[src/rtl/mem_arbiter.sv]
// mem_arbiter: shares the single memory request port between the instruction-fetch
// requester (i_*) and the data load/store requester (d_*).
// Optional build macro: MEM_ARB_ROUND_ROBIN_EN. When defined, a tie goes to the port
// that was not granted last; when undefined, the data port always wins a tie.
//
// Handshake (all ports): a start pulse is accepted only in a cycle where the matching
// ready is 1, and the request fields are sampled in that same cycle. Completion is a
// one-cycle valid pulse, and ready rises again the cycle after it. Toward memory,
// mem_start is a one-cycle pulse issued only after mem_ready was seen at 1, and
// mem_addr/mem_wen/mem_wdata stay stable from mem_start until mem_data_valid.
module mem_arbiter #(
    parameter int ADDR_WIDTH = 32,
    parameter int DATA_WIDTH = 32
) (
    input  logic                  clk,
    input  logic                  rst,
    // instruction-fetch requester
    input  logic                  i_start,
    output logic                  i_ready,
    input  logic [ADDR_WIDTH-1:0] i_addr,
    output logic [DATA_WIDTH-1:0] i_data,
    output logic                  i_data_valid,
    // data requester
    input  logic                  d_start,
    output logic                  d_ready,
    input  logic [ADDR_WIDTH-1:0] d_addr,
    input  logic                  d_wen,
    input  logic [DATA_WIDTH-1:0] d_wdata,
    output logic [DATA_WIDTH-1:0] d_data,
    output logic                  d_data_valid,
    // memory
    output logic                  mem_start,
    input  logic                  mem_ready,
    output logic [ADDR_WIDTH-1:0] mem_addr,
    output logic                  mem_wen,
    output logic [DATA_WIDTH-1:0] mem_wdata,
    input  logic [DATA_WIDTH-1:0] mem_data,
    input  logic                  mem_data_valid,
    // debug: 0 = IDLE, 1 = WAIT (a memory access is in service)
    output logic                  dbg_state_o
);

    typedef enum logic {
        ST_IDLE = 1'b0,
        ST_WAIT = 1'b1
    } state_t;

    typedef enum logic {
        GNT_FETCH = 1'b0,
        GNT_DATA  = 1'b1
    } grant_t;

    state_t                state_q, state_d;
    grant_t                grant_q, grant_d;

    logic                  i_pend_q, i_pend_d;
    logic [ADDR_WIDTH-1:0] i_addr_q, i_addr_d;
    logic                  d_pend_q, d_pend_d;
    logic [ADDR_WIDTH-1:0] d_addr_q, d_addr_d;
    logic                  d_wen_q, d_wen_d;
    logic [DATA_WIDTH-1:0] d_wdata_q, d_wdata_d;

    logic                  mem_start_q, mem_start_d;
    logic [ADDR_WIDTH-1:0] mem_addr_q, mem_addr_d;
    logic                  mem_wen_q, mem_wen_d;
    logic [DATA_WIDTH-1:0] mem_wdata_q, mem_wdata_d;

    logic                  i_ready_q, i_ready_d;
    logic                  d_ready_q, d_ready_d;

    logic                  i_accept;
    logic                  d_accept;
    logic                  pick_data;

    // State, latched requests, memory request fields and ready flags.
    always_ff @(posedge clk or posedge rst) begin
        if (rst) begin
            state_q     <= ST_IDLE;
            grant_q     <= GNT_FETCH;
            i_pend_q    <= 1'b0;
            i_addr_q    <= '0;
            d_pend_q    <= 1'b0;
            d_addr_q    <= '0;
            d_wen_q     <= 1'b0;
            d_wdata_q   <= '0;
            mem_start_q <= 1'b0;
            mem_addr_q  <= '0;
            mem_wen_q   <= 1'b0;
            mem_wdata_q <= '0;
            i_ready_q   <= 1'b1;
            d_ready_q   <= 1'b1;
        end else begin
            state_q     <= state_d;
            grant_q     <= grant_d;
            i_pend_q    <= i_pend_d;
            i_addr_q    <= i_addr_d;
            d_pend_q    <= d_pend_d;
            d_addr_q    <= d_addr_d;
            d_wen_q     <= d_wen_d;
            d_wdata_q   <= d_wdata_d;
            mem_start_q <= mem_start_d;
            mem_addr_q  <= mem_addr_d;
            mem_wen_q   <= mem_wen_d;
            mem_wdata_q <= mem_wdata_d;
            i_ready_q   <= i_ready_d;
            d_ready_q   <= d_ready_d;
        end
    end

    // Accept requests, arbitrate in IDLE, wait for completion in WAIT.
    always_comb begin
        state_d     = state_q;
        grant_d     = grant_q;
        i_pend_d    = i_pend_q;
        i_addr_d    = i_addr_q;
        d_pend_d    = d_pend_q;
        d_addr_d    = d_addr_q;
        d_wen_d     = d_wen_q;
        d_wdata_d   = d_wdata_q;
        mem_start_d = 1'b0;
        mem_addr_d  = mem_addr_q;
        mem_wen_d   = mem_wen_q;
        mem_wdata_d = mem_wdata_q;
        pick_data   = 1'b0;

        // A start arriving this cycle counts as pending right away, so the
        // earliest mem_start is the cycle right after the start is accepted.
        i_accept = i_start & i_ready_q;
        d_accept = d_start & d_ready_q;
        if (i_accept) begin
            i_pend_d = 1'b1;
            i_addr_d = i_addr;
        end
        if (d_accept) begin
            d_pend_d  = 1'b1;
            d_addr_d  = d_addr;
            d_wen_d   = d_wen;
            d_wdata_d = d_wdata;
        end

        case (state_q)
            ST_IDLE: begin
                if ((i_pend_d | d_pend_d) & mem_ready) begin
`ifdef MEM_ARB_ROUND_ROBIN_EN
                    if (i_pend_d & d_pend_d) begin
                        pick_data = (grant_q == GNT_FETCH);
                    end else begin
                        pick_data = d_pend_d;
                    end
`else
                    pick_data = d_pend_d;
`endif
                    state_d     = ST_WAIT;
                    mem_start_d = 1'b1;
                    if (pick_data) begin
                        grant_d     = GNT_DATA;
                        d_pend_d    = 1'b0;
                        mem_addr_d  = d_addr_d;
                        mem_wen_d   = d_wen_d;
                        mem_wdata_d = d_wdata_d;
                    end else begin
                        // Fetch never writes memory.
                        grant_d     = GNT_FETCH;
                        i_pend_d    = 1'b0;
                        mem_addr_d  = i_addr_d;
                        mem_wen_d   = 1'b0;
                        mem_wdata_d = '0;
                    end
                end
            end
            ST_WAIT: begin
                if (mem_data_valid) begin
                    state_d = ST_IDLE;
                end
            end
            default: begin
                state_d = ST_IDLE;
            end
        endcase

        // A port is ready only with nothing pending and nothing in service.
        i_ready_d = ~i_pend_d & ~((state_d == ST_WAIT) & (grant_d == GNT_FETCH));
        d_ready_d = ~d_pend_d & ~((state_d == ST_WAIT) & (grant_d == GNT_DATA));
    end

    // Responses go straight through to the granted port with no added latency;
    // a valid seen outside WAIT belongs to nobody and is dropped.
    assign i_data       = mem_data;
    assign d_data       = mem_data;
    assign i_data_valid = mem_data_valid & (state_q == ST_WAIT) & (grant_q == GNT_FETCH);
    assign d_data_valid = mem_data_valid & (state_q == ST_WAIT) & (grant_q == GNT_DATA);

    assign i_ready      = i_ready_q;
    assign d_ready      = d_ready_q;
    assign mem_start    = mem_start_q;
    assign mem_addr     = mem_addr_q;
    assign mem_wen      = mem_wen_q;
    assign mem_wdata    = mem_wdata_q;
    assign dbg_state_o  = (state_q == ST_WAIT);

endmodule

[config.mk]
export PLATFORM = ihp-sg13g2
export DESIGN_NAME = mem_arbiter
export DESIGN_NICKNAME = d
export VERILOG_FILES = /design/src/rtl/mem_arbiter.sv
export SDC_FILE = /design/constraint.sdc
export NUM_CORES = 1
export LEC_CHECK = 0
export BUFFER_PORTS_ARGS = -buffer_cell sg13g2_buf_4
export CAP_MARGIN = 40
export CORE_MARGIN = 22
export CORE_UTILIZATION = 46
export CTS_CLUSTER_DIAMETER = 200
export DETAILED_ROUTE_END_ITERATION = 7
export PLACE_DENSITY = 0.78
export SLEW_MARGIN = 20
export SYNTH_ARGS = -nofsm -noshare
export SYNTH_HDL_FRONTEND = slang
export SYNTH_SLANG_ARGS = --single-unit
[constraint.sdc]
create_clock -name clk -period 3.7 [get_ports clk]
set_input_delay 0.555 -clock clk [delete_from_list [all_inputs] [get_ports clk]]
set_output_delay 0.555 -clock clk [all_outputs]
set_load 0.01 [all_outputs]
# Word-level counts from Yosys, hierarchy flattened
# Cells that the tools add are included.
dict set report totals {
  regBits 169
  out_inout_bits 135
}
dict set report classes {
  muxes 21
  bitwise 18
  n_reduce_logical 1
}
# op n
set ops {}
lappend ops {{two-way mux 32 bit} 5}
lappend ops {{two-way mux 1 bit} 15}
lappend ops {{AND 1 bit} 10}
lappend ops {{inverter 1 bit} 7}
lappend ops {{case mux 1 bit (2 select lines)} 1}
lappend ops {{AND reduction 2 bit} 1}
lappend ops {{OR 1 bit} 1}

# Longest topological paths before layout
# Gate-level depths: netlist of the first run.
dict set report logic_depth {
  depth_word 10
  ltp_mapped 8
  mapped_depth_nobuf 4
}

# Worst setup path after synthesis of the first run
# Ideal clock, no wire load.
dict set report synth_timing {
  path_kind {input port to flip-flop}
  startpoint {input port d_start}
  endpoint {register mem_addr_q[17], in the netlist mem_addr[17]}
  setup_time_ns 0.122
  arrival_ns 1.245
  required_time_ns 3.578
  slack_ns 2.333
  path_stages 6
  n_path_buf 2
  cell_sequence {nor2b_2 buf_8 buf_8 mux2_1 mux2_1 mux2_1}
}
# element line
set synth_lines {}
lappend synth_lines {{start, declared} 24} ;# input logic d_start,
lappend synth_lines {{AND 1 bit} 129} ;# d_accept = d_start & d_ready_q;
lappend synth_lines {{two-way mux 32 bit} 134} ;# if (d_accept) begin
lappend synth_lines {{net d_addr_d[17]} 59} ;# logic [ADDR_WIDTH-1:0] d_addr_q, d_addr_d;
lappend synth_lines {{two-way mux 32 bit} 155} ;# if (pick_data) begin
lappend synth_lines {{end signal, assigned} 102} ;# mem_addr_q <= mem_addr_d;
lappend synth_lines {{end, declared} 64} ;# logic [ADDR_WIDTH-1:0] mem_addr_q, mem_addr_d;
# The timed path passes the listed nets, and every way through them passes these cells.
# A chain may end at the register's enable or synchronous reset.

# Final worst setup path of the first run
dict set report layout_timing {
  startpoint {input port i_start}
  endpoint {register mem_addr_q[16], in the netlist mem_addr[16]}
}
# element line
set layout_lines {}
lappend layout_lines {{start, declared} 18} ;# input logic i_start,
lappend layout_lines {{AND 1 bit} 128} ;# i_accept = i_start & i_ready_q;
lappend layout_lines {{two-way mux 32 bit} 130} ;# if (i_accept) begin
lappend layout_lines {{net i_addr_d[16]} 57} ;# logic [ADDR_WIDTH-1:0] i_addr_q, i_addr_d;
lappend layout_lines {{two-way mux 32 bit} 155}
# The timed path passes the listed nets, and every way through them passes these cells.

==> impl_metrics.toml, run 1 <==
[run_status]
status = "finished, violations left"
violations = "fanout limit"

[clocking]
htreeDepth = 5
cts_hold_buf = 0
clk_latency_ps = 370
clock_path_buffers = 3
clockRootBuffer = "buf_8"
postCtsSetupRepairBufs = 0
cts_tree = "done"
ctsResizeCount = 0
clk_pin_slew_ps = 30
cts_buffers = 49
cts.sinks = 169

[power]
p_per_area_nw_per_um2 = 475
peakVddDrop_uv = 6170
leakagePower_nw = 881

[route]
wl_per_cell_um = 34.4
firstDrtPassIters = 6
vias_per_cell = 5.95
ant_nets = 0
routed_wl_mm = 25.7
vias = 4448
drt_iter0_drc = 160
post-route-drc-count = 0

[cells_and_area]
final_cell_mix = "buf_4 (173), dfrbpq_1 (169), mux2_1 (161)"
fin_nets = 876
final_common_cell = "buf_4"
design_area_um2 = 16700
multi_input_area_um2 = 3650
drive_gt1_share_pct = 30.1
final-seq-area_um2 = 8280
diodes = 0
fillCellCount = 1330
fin_cells = 748
fin_util_pct = 59.1
syn_to_final_growth_pct = 25.8

[critical_path]
cp.required_ps = 3950
setup.worst_path.start_class = "input port"
cp_max_fo = 8
cp-end-kind = "flop"
crit_type = "input port to flop"
critPathArrivalTime_ps = 2180

[timing]
rsz0062_at_grt = "no"
fmax_mhz = 519
skew_ps = 5.74
setup_tns_ps = 0
period_needed_ps = 1930
finalCritPeriodShare_pct = 52.1
fanout_violations = 1
slew_violations = 0
finalSetupViolations = 0
hold_viol = 0
slew_headroom_pct = 81.1
tightest_slew_ps = 473

[placement]
post-dp-hpwl_mm = 19.9
gp_congestion = 0.561
numPlacedInstances = 690
io_buffers = 173
dpl-instance-area_um2 = 15100

[synthesis]
synth.distinct_cells = 17
ys_ff_latch = 169
syn-num-nets = 680
postSynthCellCount = 545
synth_seq_area_share_pct = 62.6
syn_avg_cell_area_um2 = 24.3
ys_warn_count = 1
netlist_area_um2 = 13200

[job]
maxCapViolations = 0

[global_routing]
grt_pass1_wl_mm = 38.9
grt_overflow = 0
grt_pass1_vias = 5138
antenna_found_initial = 0
grt_usage_pct = 7.67
grt_max_degree = 17

[floorplan]
die_x_um = 214
fp.dieH_um = 214
initial_core_util_pct = 47.0
coreArea_um2 = 28200
dieArea_um2 = 45600
io_pins = 270
row_count = 44
taps = 0

[worst_hold_path]
hold_path_class = "flop to flop"
## layer usage
layer	part of all wire, %	wire length (um)	up-vias	track usage [%]
Metal5	0	0	-	0
Metal4	1.4	348	0	0.354
Metal3	49	12500	71	13.0
Metal2	50	12800	2085	17.8
Metal1	-	-	2292	-
## final timing paths
check / start / end / slack [ps] / depth (start not counted)
setup / recovery: i_start / mem_addr[16] / 1770 / 9
hold / removal: mem_wdata[1] / mem_wdata[1] / 300 / 2
setup reg to reg: i_ready / mem_addr[16] / 1890 / 8
hold reg to reg: mem_wdata[1] / mem_wdata[1] / 300 / 2
max in group asynchronous: rst / mem_addr[31] / 2230 / 6
min in group asynchronous: rst / mem_wdata[22] / 620 / 3
## final cells by class
cell class | count | area share (%)
timing repair buffer | 236 | 17.8
clock buffer | 49 | 9.03
sequential | 169 | 49.7
clock inverter | 9 | 0.294
multi-input combinational | 247 | 21.9
inverter | 38 | 1.24
## critical path: stages
cell     delay (ps)
buf_4            60
nor2b_2         170
buf_1           200
buf_1           200
buf_1           240
buf_1           290
mux2_1          230
mux2_1          120
mux2_1          110
## logic make-up (layout without fill, tap and decap cells)
logic type	count (synthesis)	count (layout)	share of synthesized area, %
multiplexers	161	161	22.1
buffers and inverters	129	332	9.88
AO/OA/AOI/OAI	39	39	2.70
flip-flops	169	169	62.6
AND/OR/NAND/NOR	47	47	2.78
## metrics by stage
step	setup WS [ps]	power [W]	hold slack [ps]
global route	1680	0.00827	316
detailed placement	1370	0.00606	294
floorplan	63.9	0.00544	282
finish	1770	0.00792	302
CTS	1760	0.00798	305
global placement	1440	0.00599	291
## Yosys cell counts
cell type	n	area share, %
buf_1	67	3.7
a21o_1	1	0.096
o21ai_1	36	2.5
buf_16	5	1.7
a21oi_1	2	0.14
nand2b_1	4	0.27
nand2b_2	1	0.11
buf_4	5	0.55
mux2_1	161	22
inv_1	38	1.6
nor2b_2	2	0.19
dfrbpq_1	169	63
buf_8	13	2.3
nor2_1	5	0.27
nand2_1	34	1.9
buf_2	1	0.069
nor2b_1	1	0.069
## flip-flops by register name, summed over array words and instances, names as in the netlist, 32 cells and up
name       cells
i_addr_q      32
mem_addr      32
d_addr_q      32
mem_wdata     32
d_wdata_q     32
## report_power, final
part           switching, W  internal, W  total [W]
clock              0.000586      0.00129    0.00187
sequential         0.000265      0.00376    0.00403
combinational      0.000812      0.00120    0.00202
Note: power is estimated with default switching activity, not from simulation.
==> run 2, diff against run 1 <==
--- a/config.mk
+++ b/config.mk
@@ -5,13 +5,14 @@
 export SDC_FILE = /design/constraint.sdc
 export NUM_CORES = 1
 export LEC_CHECK = 0
+export ABC_AREA = 1
 export BUFFER_PORTS_ARGS = -buffer_cell sg13g2_buf_4
 export CAP_MARGIN = 40
 export CORE_MARGIN = 22
-export CORE_UTILIZATION = 46
+export CORE_UTILIZATION = 52
 export CTS_CLUSTER_DIAMETER = 200
 export DETAILED_ROUTE_END_ITERATION = 7
-export PLACE_DENSITY = 0.78
+export PLACE_DENSITY = 0.83
 export SLEW_MARGIN = 20
 export SYNTH_ARGS = -nofsm -noshare
 export SYNTH_HDL_FRONTEND = slang
==> constraint.sdc (replaced) <==
create_clock -name clk -period 2.01 [get_ports clk]
set_input_delay 0.3015 -clock clk [delete_from_list [all_inputs] [get_ports clk]]
set_output_delay 0.3015 -clock clk [all_outputs]
set_load 0.01 [all_outputs]
==> run 2 against run 1 <==
Net effect:
- the run still ends with fanout limit unresolved
- cell area is 5.8% higher
- register-to-register slack lost 1400 ps
- clock skew increased by 2.4 ps
- utilization up 9.3 points
- non-clock buffer count rose by 34
- via count grew 40%
- worst setup slack worse by 1300 ps
- combinational power rose by 61%
- synthesized area up 3.9%
- largest cell class unchanged
==> impl_metrics.toml, run 2 <==
[critical_path]
cp-end-kind = "flop"
crit_type = "flop to flop"
cp_max_fo = 8
setup.worst_path.start_class = "flop"
cp.required_ps = 2250
critPathArrivalTime_ps = 1770
reg2reg_setup_slack_ps = 470

[global_routing]
grt_usage_pct = 9.61
grt_pass1_vias = 6554
grt-busiest-layer = "Metal2"
grt_max_degree = 17
metal3_usage_pct = 15.7
grt_overflow = 0
metal4_usage_pct = 0.188
antenna_found_initial = 0
grt_use_metal2_pct = 23.4
grt_pass1_wl_mm = 46.4

[run_status]
violations = "fanout limit"
status = "finished, violations left"

[cells_and_area]
drive_gt1_share_pct = 22.0
syn_to_final_growth_pct = 28.0
fillCellCount = 1133
final_common_cell = "nand2_1"
fin_nets = 1208
final_cell_mix = "nand2_1 (268), buf_4 (174), dfrbpq_1 (169)"
diodes = 0
fin_util_pct = 68.4

[placement]
gp_congestion = 0.565
io_buffers = 173
post-dp-hpwl_mm = 23.5

[synthesis]
ys_warn_count = 1
synth_top_area_share_pct = 60.2
yosys.area_share.simple_pct = 25.4
netlist_area_um2 = 13800
syn-num-nets = 1001
ys_ff_latch = 169
synth_compound_area_share_pct = 4.55
synthTopCellsByCount = "nand2_1 (268), dfrbpq_1 (169), nand3_1 (161)"
synth_comb_area_leader = "simple AND/OR/NAND/NOR gates"
synth-main-ff-cell = "dfrbpq_1"
syn_avg_cell_area_um2 = 15.9
synth.distinct_cells = 16
synth_seq_area_share_pct = 60.2
postSynthCellCount = 866
synth-xor-area-share_pct = 0
yosysTopAreaCell = "dfrbpq_1"
synth_mux_area_share_pct = 0
synth_area_leaders = "dfrbpq_1 (60%), nand2_1 (14%), nand3_1 (11%)"
synth.most_common_cell = "nand2_1"

[clocking]
clk_latency_ps = 380
cts_tree = "done"
clock_path_buffers = 3
postCtsSetupRepairBufs = 0
cts_hold_buf = 0
clk_pin_slew_ps = 30
clockRootBuffer = "buf_8"
cts_buffers = 49
cts.sinks = 169
htreeDepth = 5
ctsResizeCount = 0

[floorplan]
io_pins = 270
coreArea_um2 = 25800
fp.dieH_um = 207
taps = 0
dieArea_um2 = 42700
die_x_um = 207
row_count = 42
initial_core_util_pct = 53.4

[timing]
fmax_mhz = 651
hold_viol = 0
finalCritPeriodShare_pct = 76.4
fanout_violations = 1
skew_ps = 8.12
setup_tns_ps = 0
slew_headroom_pct = 86.5
finalSetupViolations = 0
rsz0062_at_grt = "no"
tightest_slew_ps = 340
slew_violations = 0
period_needed_ps = 1540

[power]
peakVddDrop_uv = 12500
p_total_w = 0.0137
leakagePower_nw = 669
p_per_area_nw_per_um2 = 777

[route]
firstDrtPassIters = 4
vias = 6218
routed_wl_mm = 30.1
wl_per_cell_um = 27.9
post-route-drc-count = 0
vias_per_cell = 5.76
ant_nets = 0
drt_iter0_drc = 323

[worst_hold_path]
hold_path_class = "input port to flop"

[job]
maxCapViolations = 0
run 2: metal layers:
metal / share of wire (%) / routed length, um
Metal2: 51 / 15300
Metal3: 46 / 14000
Metal4: 2.4 / 720
Metal5: 0.39 / 117
run 2: critical path, stage by stage (launching register included):
cell      delay, ps
dfrbpq_1        170
inv_2            70
buf_1           160
a21oi_1         250
nor2_1          350
buf_1           250
nand2_1         110
o21ai_1          50
run 2: final timing paths:
path,from,to,depth (start not counted)
max in group asynchronous,rst,mem_wdata[26],5
setup reg to reg,d_ready,mem_wdata[1],7
hold reg to reg,i_addr_q[20],i_addr_q[20],2
min in group asynchronous,rst,mem_wdata[6],2
setup / recovery,d_ready,mem_wdata[1],7
hold / removal,i_addr[9],i_addr_q[9],3
run 2: power breakdown:
part	internal (W)	switching (W)
clock	0.00237	0.00109
combinational	0.00135	0.00192
sequential	0.00659	0.000359
run 2: final cells by class:
class | instances | area, um2 | area share [%]
multi-input cells | 507 | 4130 | 23.4
inverters | 76 | 421 | 2.39
flip-flops and latches | 169 | 8280 | 47.0
clock buffers | 49 | 1500 | 8.54
repair buffers | 270 | 3230 | 18.4
clock inverters | 9 | 49.0 | 0.278
run 2: through the flow:
stage / instances / area, um2 / setup WS (ps) / hold WS (ps)
2_1_floorplan: 866 / 13800 / 37.8 / 268
3_3_place_gp: 1022 / 16100 / 452 / 278
3_5_place_dp: 1022 / 16100 / 438 / 282
4_1_cts: 1080 / 17600 / 439 / 92.6
5_1_grt: 1080 / 17600 / 290 / 85.8
6_report: 1080 / 17600 / 474 / 120
run 2: logic make-up (layout without fill, tap and decap cells):
group / after synthesis / after routing
AO/OA/AOI/OAI: 69 / 69
AND/OR/NAND/NOR: 438 / 438
flip-flops: 169 / 169
buffers and inverters: 190 / 404
